File: src/rtl/univ_shift_reg_p.sv
// univ_shift_reg_p: parametrised universal shift register with a burst engine.
//
// Single-step ops run from IDLE when en=1. A start request with a shift or
// rotate mode latches the mode and amt, then repeats that op amt times while
// busy is high. done pulses for one cycle on the first IDLE cycle after a
// burst, or one cycle after a start with amt=0.
//
// Optional feature macro: USR_PARITY_EN adds output par = ^q, registered with q.
//
// Ports:
//   clk     rising-edge clock
//   rst     synchronous active-high reset
//   en      single-step enable (IDLE only)
//   mode    operation select: 000 hold, 001 shl, 010 shr, 011 load,
//           100 rotl, 101 rotr, 110 asr, 111 hold
//   d       parallel load data
//   sin_l   serial in, MSB side
//   sin_r   serial in, LSB side
//   start   burst request (IDLE only)
//   amt     burst repeat count
//   q       register contents
//   sout_l  q[WIDTH-1]
//   sout_r  q[0]
//   busy    high while a burst is in progress
//   done    one-cycle pulse at burst completion
//   par     (USR_PARITY_EN only) XOR-reduction of q

module univ_shift_reg_p #(
    parameter int unsigned WIDTH = 8,
    parameter int unsigned AW    = 4
) (
    input  logic             clk,
    input  logic             rst,
    input  logic             en,
    input  logic [2:0]       mode,
    input  logic [WIDTH-1:0] d,
    input  logic             sin_l,
    input  logic             sin_r,
    input  logic             start,
    input  logic [AW-1:0]    amt,
    output logic [WIDTH-1:0] q,
    output logic             sout_l,
    output logic             sout_r,
    output logic             busy,
    output logic             done
`ifdef USR_PARITY_EN
    ,
    output logic             par
`endif
);

    typedef enum logic [0:0] {StIdle, StRun} state_e;

    state_e           state_q, state_d;
    logic [AW-1:0]    count_q, count_d;
    logic [2:0]       mode_lat_q, mode_lat_d;
    logic [WIDTH-1:0] q_q, q_d;
    logic             done_q, done_d;

    function automatic logic [WIDTH-1:0] apply_op(input logic [2:0]       op,
                                                  input logic [WIDTH-1:0] cur,
                                                  input logic [WIDTH-1:0] ld,
                                                  input logic             sl,
                                                  input logic             sr);
        logic [WIDTH-1:0] r;
        r = cur;
        unique case (op)
            3'b001:  r = {cur[WIDTH-2:0], sr};
            3'b010:  r = {sl, cur[WIDTH-1:1]};
            3'b011:  r = ld;
            3'b100:  r = {cur[WIDTH-2:0], cur[WIDTH-1]};
            3'b101:  r = {cur[0], cur[WIDTH-1:1]};
            3'b110:  r = {cur[WIDTH-1], cur[WIDTH-1:1]};
            default: r = cur;
        endcase
        return r;
    endfunction

    // Only the shift/rotate modes can be repeated; hold/load/reserved fall to en.
    logic burst_mode;
    always_comb begin
        burst_mode = 1'b0;
        unique case (mode)
            3'b001, 3'b010, 3'b100, 3'b101, 3'b110: burst_mode = 1'b1;
            default:                                burst_mode = 1'b0;
        endcase
    end

    always_comb begin
        state_d    = state_q;
        count_d    = count_q;
        mode_lat_d = mode_lat_q;
        q_d        = q_q;
        done_d     = 1'b0;
        unique case (state_q)
            StIdle: begin
                if (start && burst_mode) begin
                    // No op on the accepting cycle; the first op lands in RUN.
                    mode_lat_d = mode;
                    if (amt != '0) begin
                        count_d = amt;
                        state_d = StRun;
                    end else begin
                        done_d = 1'b1;
                    end
                end else if (en) begin
                    q_d = apply_op(mode, q_q, d, sin_l, sin_r);
                end
            end
            StRun: begin
                q_d     = apply_op(mode_lat_q, q_q, d, sin_l, sin_r);
                count_d = count_q - 1'b1;
                if (count_q == AW'(1)) begin
                    state_d = StIdle;
                    done_d  = 1'b1;
                end
            end
            default: state_d = StIdle;
        endcase
    end

    always_ff @(posedge clk) begin
        if (rst) begin
            state_q    <= StIdle;
            count_q    <= '0;
            mode_lat_q <= '0;
            q_q        <= '0;
            done_q     <= 1'b0;
        end else begin
            state_q    <= state_d;
            count_q    <= count_d;
            mode_lat_q <= mode_lat_d;
            q_q        <= q_d;
            done_q     <= done_d;
        end
    end

`ifdef USR_PARITY_EN
    logic par_q;
    always_ff @(posedge clk) begin
        if (rst) begin
            par_q <= 1'b0;
        end else begin
            par_q <= ^q_d;
        end
    end
    assign par = par_q;
`endif

    assign q      = q_q;
    assign sout_l = q_q[WIDTH-1];
    assign sout_r = q_q[0];
    assign busy   = (state_q == StRun);
    assign done   = done_q;

endmodule

File: config.mk
export PLATFORM = ihp-sg13g2
export DESIGN_NAME = univ_shift_reg_p
export DESIGN_NICKNAME = d
export VERILOG_FILES = /design/src/rtl/univ_shift_reg_p.sv
export SDC_FILE = /design/constraint.sdc
export NUM_CORES = 1
export LEC_CHECK = 0
export ABC_CLOCK_PERIOD_IN_PS = 3200
export BUFFER_PORTS_ARGS = -buffer_cell sg13g2_buf_2
export CAP_MARGIN = 5
export CORE_ASPECT_RATIO = 1.2
export CORE_UTILIZATION = 37
export CTS_BUF_LIST = sg13g2_buf_4 sg13g2_buf_8
export DETAILED_ROUTE_END_ITERATION = 10
export GPL_TIMING_DRIVEN = 0
export PLACE_DENSITY_LB_ADDON = 0.05
export SLEW_MARGIN = 5
export SYNTH_ARGS = -nofsm -noshare
export SYNTH_HDL_FRONTEND = slang
export SYNTH_SLANG_ARGS = --single-unit
export TNS_END_PERCENT = 10
File: constraint.sdc
create_clock -name clk -period 3.2 [get_ports clk]
set_clock_uncertainty 0.05 [all_clocks]
set_input_delay 0.64 -clock clk [delete_from_list [all_inputs] [get_ports clk]]
set_output_delay 0.64 -clock clk [all_outputs]
set_load 0.02 [all_outputs]
==> flow_summary.json, run 1 <==
{
  "layout_common_cells": "buf_2, nand4_1, nand3_1",
  "die_h_um": 133,
  "worst_pin_slew_ns": 0.333,
  "rsz0062_at_grt": "false",
  "hp-class": "flop to flop",
  "finalCriticalPeriod_ns": 1.70,
  "path_buf_inv": 5,
  "cap_violations": 0,
  "drive_above_1_share_pct": 20.2,
  "instances_no_fill": 292,
  "drc": 0,
  "rows": 25,
  "ff2ff_path_depth": 10,
  "path_clk_slew_ns": 0.04,
  "htree_levels": 2,
  "cts_tree": "built",
  "synth_cells": 223,
  "nets": 312,
  "drt_iter0_markers": 121,
  "ys_seq_area_share_pct": 28.4,
  "rr_endpoint": "q[2]$_SDFFE_PP0P_",
  "place.gp.congestion": 0.494,
  "overflow": 0,
  "crit_arrival_ns": 1.71,
  "ys.warnings.count": 1,
  "start_kind": "primary input",
  "die_area_um2": 15400,
  "ant_nets": 0,
  "final_common_cell": "buf_2",
  "critPathMaxFanout": 8,
  "finalPower_uw": 566,
  "cts.sinks": 17,
  "first_pass_iters": 4,
  "p_leak_uw": 0.266,
  "relSlewSlack_pct": 86.7,
  "critPathKind": "primary input to flop",
  "grt_use_total_pct": 6.54,
  "hold_viol_final": 0,
  "muxShareOfSynthArea_pct": 2.47,
  "path_delay_family": "buffers and inverters",
  "crit_start": "mode[1]",
  "io_pins": 33,
  "crit_chain": "buf_2, buf_4, buf_1, nand2_1, and4_1, buf_2, buf_1, nand2b_1, nand3b_1, a21oi_1",
  "cts_buffers": 5,
  "synth-simple-area-share_pct": 34.5,
  "antenna_found_initial": 0,
  "ys_types": 33,
  "stdcell_area_um2": 3520,
  "cp-endpoint": "count_q[3]$_SDFFE_PP0P_",
  "wl_um": 7260,
  "cp_slowest_cell": "buf_1",
  "detailed_place.area_um2": 3430,
  "ys_ff_latch": 17,
  "rrSetupSlack_ns": 1.66,
  "syn_area_um2": 2940,
  "yosys.area.top_type": "dfrbpq_1",
  "grt_first_pass_wirelength_um": 11300,
  "drv_fanout": 0,
  "holdBufCountCts": 0,
  "first_global_vias": 1812,
  "cts_setup_buffers": 0,
  "hpwl_um": 5770,
  "wl_per_cell_um": 24.8,
  "antenna_cells": 0,
  "ir_drop_mv": 1.32,
  "synth_comb_area_leader": "simple AND/OR/NAND/NOR gates",
  "vias": 1791,
  "synth.top_cell.area_share_pct": 28.4,
  "routed_via_density": 6.13,
  "reg2reg_from": "busy$_SDFF_PP0_",
  "synthTopCellsByArea": "dfrbpq_1, nand4_1, nand3_1, a21o_1, a21oi_1",
  "cts_resized": 0,
  "io_buffers": 31,
  "start_util_pct": 38.5,
  "status": "completed",
  "slew_viol_final": 0,
  "grt_max_degree": 9,
  "endpoint_kind": "flop",
  "synth_area_per_cell_um2": 13.2,
  "area_growth_pct": 20.0,
  "clk_latency_ns": 0.19,
  "tns_ns": 0,
  "max_stage_delay_ns": 0.17,
  "max_freq_ghz": 0.589,
  "nWellTaps": 0,
  "fp.dieW_um": 116,
  "synth-xor-area-share_pct": 1.98,
  "final_util_pct": 46.2,
  "synth_compound_area_share_pct": 20.1,
  "power_density_nw_per_um2": 161,
  "clk_path_buf_depth": 2,
  "path_depth": 10,
  "cp_data_required_time_ns": 3.22,
  "place_inst": 284,
  "post-route-period-util_pct": 53.1,
  "core_um2": 7620,
  "clockRootBuffer": "buf_4",
  "setup_viol": 0
}
-- worst min path at each step --
stage / start / to / slack [ns] / cells past startpoint
CTS: q[3]$_SDFFE_PP0P_ / q[3]$_SDFFE_PP0P_ / 0.28 / 2
floorplan: count_q[3]$_SDFFE_PP0P_ / count_q[3]$_SDFFE_PP0P_ / 0.25 / 2
finish: q[4]$_SDFFE_PP0P_ / q[4]$_SDFFE_PP0P_ / 0.28 / 2
global route: q[3]$_SDFFE_PP0P_ / q[3]$_SDFFE_PP0P_ / 0.30 / 2
global placement: q[3]$_SDFFE_PP0P_ / q[3]$_SDFFE_PP0P_ / 0.26 / 2
detailed placement: q[3]$_SDFFE_PP0P_ / q[3]$_SDFFE_PP0P_ / 0.27 / 2
-- kinds of logic after synthesis --
kind of cell / Yosys count
AO/OA/AOI/OAI: 56
XOR/XNOR: 4
other: 1
flip-flops: 17
buffers and inverters: 37
AND/OR/NAND/NOR: 104
multiplexers: 4
-- cell usage after synthesis --
cell / number
nor2_1: 6
nand3_1: 22
mux2_1: 4
inv_2: 2
buf_1: 5
a22oi_1: 4
nand2b_2: 3
nand2_1: 16
and3_1: 3
xor2_1: 1
or2_1: 4
nor3_1: 5
a221oi_1: 4
a21oi_1: 18
nand3b_1: 5
xnor2_1: 3
a21o_2: 1
buf_8: 4
inv_1: 14
nand4_1: 24
o21ai_1: 16
tiehi: 1
and2_1: 2
nand2b_1: 5
and4_1: 1
dfrbpq_1: 17
or3_1: 1
nor2b_1: 4
a21o_1: 13
buf_4: 6
buf_2: 6
nor3_2: 1
nor4_1: 2
-- per-stage QoR --
| stage | hold slack, ns | worst slack [ns] |
|---|---|---|
| floorplan | 0.249 | 1.75 |
| finish | 0.276 | 1.50 |
| CTS | 0.279 | 1.51 |
| detailed placement | 0.267 | 1.32 |
| global placement | 0.260 | 1.52 |
| global route | 0.297 | 1.41 |
-- area by class of cell --
type	count	area, um2
tie	17	123
inverter	16	90.7
timing repair buffer	45	383
sequential	17	833
fill	499	4100
clock inverter	3	16.3
clock buffer	5	72.6
buffer	21	272
multi-input combinational	168	1730
-- worst register-to-register path, stage by stage, from the launching register on --
cell      delay, ns
dfrbpq_1       0.19
buf_8          0.08
buf_1          0.17
inv_2          0.06
buf_4          0.10
buf_1          0.17
buf_1          0.15
buf_1          0.17
nand3_1        0.11
a21oi_1        0.11
o21ai_1        0.07
-- where the power goes --
group | switching, uW | internal [uW]
clock network | 54.1 | 60.2
logic | 77.6 | 60.2
registers | 8.47 | 306
-- sequential cells by signal, summed over array words and instances (netlist names) --
name,flops
q,8
mode_lat_q,3
count_q,4
busy,1
done,1
-- routing by layer --
layer	track usage [%]	share of wire (%)	routed length (um)	vias to the layer above
Metal1	-	-	-	938
Metal2	16.8	54	3910	800
Metal3	10.1	43	3110	51
Metal4	0.155	3.2	233	2
Metal5	0	0.041	3	-
Power figures use the tool's default switching activity.
==> run 2: changes to the inputs <==
--- a/config.mk
+++ b/config.mk
@@ -5,7 +5,7 @@
 export SDC_FILE = /design/constraint.sdc
 export NUM_CORES = 1
 export LEC_CHECK = 0
-export ABC_CLOCK_PERIOD_IN_PS = 3200
+export ABC_CLOCK_PERIOD_IN_PS = 1400
 export BUFFER_PORTS_ARGS = -buffer_cell sg13g2_buf_2
 export CAP_MARGIN = 5
 export CORE_ASPECT_RATIO = 1.2
==> constraint.sdc (replaced) <==
create_clock -name clk -period 1.4 [get_ports clk]
set_clock_uncertainty 0.05 [all_clocks]
set_input_delay 0.28 -clock clk [delete_from_list [all_inputs] [get_ports clk]]
set_output_delay 0.28 -clock clk [all_outputs]
set_load 0.02 [all_outputs]
==> flow_summary.json, run 2 (synthesized netlist as in run 1, its figures left out) <==
{
  "clk_path_buf_depth": 2,
  "ir_drop_mv": 3.75,
  "slew_viol_final": 0,
  "hpwl_um": 5770,
  "nFillCells": 496,
  "core_um2": 7620,
  "die_h_um": 133,
  "clk_latency_ns": 0.19,
  "layout_common_cells": "buf_2, nand4_1, nand3_1",
  "first_pass_iters": 4,
  "max_stage_delay_ns": 0.18,
  "worst_pin_slew_ns": 0.316,
  "holdBufCountCts": 0,
  "overflow": 0,
  "die_area_um2": 15400,
  "cp_slowest_cell": "dfrbpq_1",
  "max_freq_ghz": 0.750,
  "critPathMaxFanout": 8,
  "drt_iter0_markers": 105,
  "nets": 312,
  "rsz0062_at_grt": "true",
  "antenna_found_initial": 0,
  "post-route-period-util_pct": 95.2,
  "cts_setup_buffers": 0,
  "grt_max_degree": 9,
  "fp.dieW_um": 116,
  "critPathMostFrequentCell": "nand4_1",
  "drive_above_1_share_pct": 22.9,
  "start_kind": "flop",
  "wl_per_cell_um": 24.8,
  "hp-class": "primary input to flop",
  "crit_arrival_ns": 1.34,
  "grt_first_pass_wirelength_um": 11300,
  "hold_viol_final": 0,
  "cp_data_required_time_ns": 1.41,
  "relSlewSlack_pct": 87.4,
  "first_global_vias": 1812,
  "cts.sinks": 17,
  "hold_slack_ns": 0.238,
  "finalPower_uw": 1300,
  "nWellTaps": 0,
  "rows": 25,
  "path_delay_family": "buffers and inverters",
  "drv_fanout": 0,
  "wl_um": 7230,
  "routed_via_density": 6.11,
  "final_common_cell": "buf_2",
  "crit_chain": "buf_4, buf_2, buf_4, buf_2, nand4_1, nand4_1, nand4_1, o21ai_1",
  "setup_viol": 0,
  "area_growth_pct": 21.3,
  "power_density_nw_per_um2": 365,
  "endpoint_kind": "flop",
  "finalCriticalPeriod_ns": 1.33,
  "dp_slack_ns": -0.143,
  "grt_use_total_pct": 6.54,
  "io_pins": 33,
  "drc": 0,
  "htree_levels": 2,
  "start_util_pct": 38.5,
  "place.gp.congestion": 0.494,
  "cap_violations": 0,
  "critPathKind": "flop to flop",
  "path_buf_inv": 4,
  "cts_tree": "built",
  "vias": 1783,
  "largest_reg_flops": 8,
  "p_leak_uw": 0.266,
  "status": "completed",
  "final.setup.worst_slack_ns": 0.0670,
  "clockRootBuffer": "buf_4",
  "ant_nets": 0,
  "path_clk_slew_ns": 0.04,
  "antenna_cells": 0,
  "io_buffers": 31,
  "cts_buffers": 5
}
## run 2: worst reg2reg max path: cells and delay by family, from the launching register on
family,cells,stage delay [ns]
AO/OA/AOI/OAI,1,0.11
flip-flops,1,0.18
AND/OR/NAND/NOR,3,0.40
buffers and inverters,4,0.46
## run 2: report_power, final
group	switching, uW	internal, uW
Sequential	19.3	698
Clock	122	138
Combinational	178	144
Total	320	980
## run 2: path summary, 6_finish.rpt
kind                              start                       to  slack [ns]  depth (start not counted)
min reg2reg           q[4]$_SDFFE_PP0P_        q[4]$_SDFFE_PP0P_        0.28                          2
min                              amt[0]  count_q[0]$_SDFFE_PP0P_        0.24                          3
max          mode_lat_q[1]$_SDFFE_PP0P_        q[3]$_SDFFE_PP0P_        0.07                          8
max reg2reg  mode_lat_q[1]$_SDFFE_PP0P_        q[3]$_SDFFE_PP0P_        0.07                          8
## run 2: what timing repair did
item | 4_1_cts | 5_1_grt
endpoints found under the setup margin | 10 | 8
pin swaps | 0 | 2
gates resized for setup | 6 | 5
gates cloned | 0 | 0
## run 2: through the flow
stage	instance area [um2]	util (%)	setup TNS, ns	instances
floorplan	3050	-	0	239
global placement	3330	43.7	0	270
detailed placement	3430	45.1	-1.31	284
CTS	3540	46.4	0	292
global route	3560	46.7	-0.0300	292
finish	3560	46.7	0	292
## run 2: layout make-up
| class | instances | area [um2] | share of cell area, % |
|---|---|---|---|
| buffer | 21 | 272 | 7.64 |
| clock buffer | 5 | 72.6 | 2.04 |
| clock inverter | 3 | 16.3 | 0.458 |
| inverter | 16 | 90.7 | 2.55 |
| multi-input combinational | 168 | 1740 | 49.0 |
| sequential | 17 | 833 | 23.4 |
| tie | 17 | 123 | 3.46 |
| timing repair buffer | 45 | 410 | 11.5 |
## run 2: layer usage
metal | vias to the layer above | track usage, % | routed length, um
Metal5 | - | 0 | 4
Metal4 | 2 | 0.155 | 265
Metal3 | 53 | 10.1 | 3110
Metal2 | 788 | 16.8 | 3850
Metal1 | 940 | - | -
==> run 3: changes to the inputs <==
--- a/config.mk
+++ b/config.mk
@@ -10,7 +10,7 @@
 export CAP_MARGIN = 5
 export CORE_ASPECT_RATIO = 1.2
 export CORE_UTILIZATION = 37
-export CTS_BUF_LIST = sg13g2_buf_4 sg13g2_buf_8
+export CTS_BUF_LIST = sg13g2_buf_8
 export DETAILED_ROUTE_END_ITERATION = 10
 export GPL_TIMING_DRIVEN = 0
 export PLACE_DENSITY_LB_ADDON = 0.05
==> flow_summary.json, run 3 (synthesized netlist as in run 1, its figures left out) <==
{
  "nets": 312,
  "wl_metal4_um": 278,
  "wl_um": 7270,
  "critPathKind": "flop to flop",
  "core_um2": 7620,
  "worst_pin_slew_ns": 0.331,
  "drt-metal2-wl_um": 3890,
  "hold_viol_final": 0,
  "wl_per_cell_um": 24.9,
  "final_util_pct": 47.4,
  "area_growth_pct": 23.0,
  "grt_use_total_pct": 6.57,
  "drv_fanout": 0,
  "ir_drop_mv": 4.86,
  "place.gp.congestion": 0.494,
  "rsz0062_at_grt": "true",
  "status": "completed",
  "die_area_um2": 15400,
  "crit_start": "mode_lat_q[1]$_SDFFE_PP0P_",
  "die_h_um": 133,
  "cp_data_required_time_ns": 1.36,
  "routed_via_density": 6.09,
  "htree_levels": 2,
  "detailed_place.area_um2": 3430,
  "power_density_nw_per_um2": 405,
  "endpoint_kind": "flop",
  "start_kind": "flop",
  "rrSetupSlack_ns": 0.07,
  "cap_violations": 0,
  "antenna_found_initial": 0,
  "overflow": 0,
  "crit_arrival_ns": 1.29,
  "cts.sinks": 17,
  "nWellTaps": 0,
  "antenna_cells": 0,
  "clockRootBuffer": "buf_8",
  "p_leak_uw": 0.263,
  "cts_setup_buffers": 0,
  "io_buffers": 31,
  "clk_path_buf_depth": 2,
  "critPathMaxFanout": 8,
  "rows": 25,
  "cts_buffers": 5,
  "hp-class": "flop to flop",
  "layout_common_cells": "buf_2, nand4_1, nand3_1",
  "stdcell_area_um2": 3610,
  "rr_endpoint": "q[3]$_SDFFE_PP0P_",
  "cp-endpoint": "q[3]$_SDFFE_PP0P_",
  "hold_slack_ns": 0.272,
  "grt_first_pass_wirelength_um": 11300,
  "start_util_pct": 38.5,
  "grt_max_degree": 9,
  "ant_nets": 0,
  "drc": 0,
  "post-route-period-util_pct": 94.7,
  "cts_tree": "built",
  "ff2ff_path_depth": 8,
  "relSlewSlack_pct": 86.8,
  "final_common_cell": "buf_2",
  "io_pins": 33,
  "place_inst": 284,
  "ff_latch_area_um2": 833,
  "clk_latency_ns": 0.14,
  "setup_viol": 0,
  "path_clk_slew_ns": 0.03,
  "vias": 1777,
  "largest_reg_flops": 8,
  "reg2reg_from": "mode_lat_q[1]$_SDFFE_PP0P_",
  "drt_iter0_markers": 115,
  "first_pass_iters": 4,
  "finalCriticalPeriod_ns": 1.33,
  "drive_above_1_share_pct": 23.6,
  "hpwl_um": 5770,
  "fp.dieW_um": 116,
  "min-delay-start": "q[3]$_SDFFE_PP0P_",
  "first_global_vias": 1812,
  "instances_no_fill": 292,
  "wl_metal3_um": 3100,
  "multi_input_area_um2": 1740,
  "nFillCells": 496,
  "slew_viol_final": 0,
  "max_freq_ghz": 0.755
}
## run 3: changes by cell type in the layout (fill, tap and decap cells not counted)
cell and change:
buf_4 -5, buf_1 -2, buf_2 +2, buf_8 +5
## run 3: metal layers
metal,global-route usage [%],vias up,share of wire [%]
Metal3,9.99,57,43
Metal5,0,-,0
Metal4,0.155,0,3.8
Metal1,-,938,-
Metal2,17.2,782,53
## run 3: worst min path at each step
stage,cells past startpoint,slack [ns],end
2_1_floorplan,2,0.25,count_q[3]$_SDFFE_PP0P_
3_3_place_gp,2,0.26,q[3]$_SDFFE_PP0P_
3_5_place_dp,2,0.27,q[3]$_SDFFE_PP0P_
4_1_cts,2,0.28,q[3]$_SDFFE_PP0P_
5_1_grt,2,0.29,q[3]$_SDFFE_PP0P_
6_report,2,0.27,q[3]$_SDFFE_PP0P_
## run 3: through the flow
stage	TNS [ns]	total power (uW)	setup WS, ns
after floorplan	0	931	0.313
after global placement	0	1030	0.0816
after detailed placement	-1.31	1040	-0.143
after CTS	0	1460	0.0235
after global routing	-0.0221	1520	-0.0149
final	0	1460	0.0747
## run 3: power breakdown
group | switching, uW | total (uW) | internal (uW)
Clock | 148 | 417 | 269
Sequential | 19.4 | 720 | 701
Combinational | 179 | 323 | 145
Total | 346 | 1460 | 1110
## run 3: final cells by class
class	count	area share (%)
tie cells	17	3.42
clock inverters	3	0.452
repair buffers	45	11.5
inverters	16	2.51
flip-flops and latches	17	23.1
clock buffers	5	3.27
plain buffers	21	7.54
multi-input cells	168	48.3
## run 3: timing repair
action                                  4_1_cts  5_1_grt
endpoints found under the setup margin       10       11
pin swaps                                     0        3
gates resized for setup                       6        7
endpoints found under the hold margin         0        0
hold buffers                                  0        0
## run 3: worst max-delay path, cell delays in order, from the launching register on
cell and delay, ns:
dfrbpq_1 0.17, buf_4 0.08, buf_2 0.12, buf_4 0.13, buf_2 0.14, nand4_1 0.18
nand4_1 0.10, nand4_1 0.13, o21ai_1 0.11
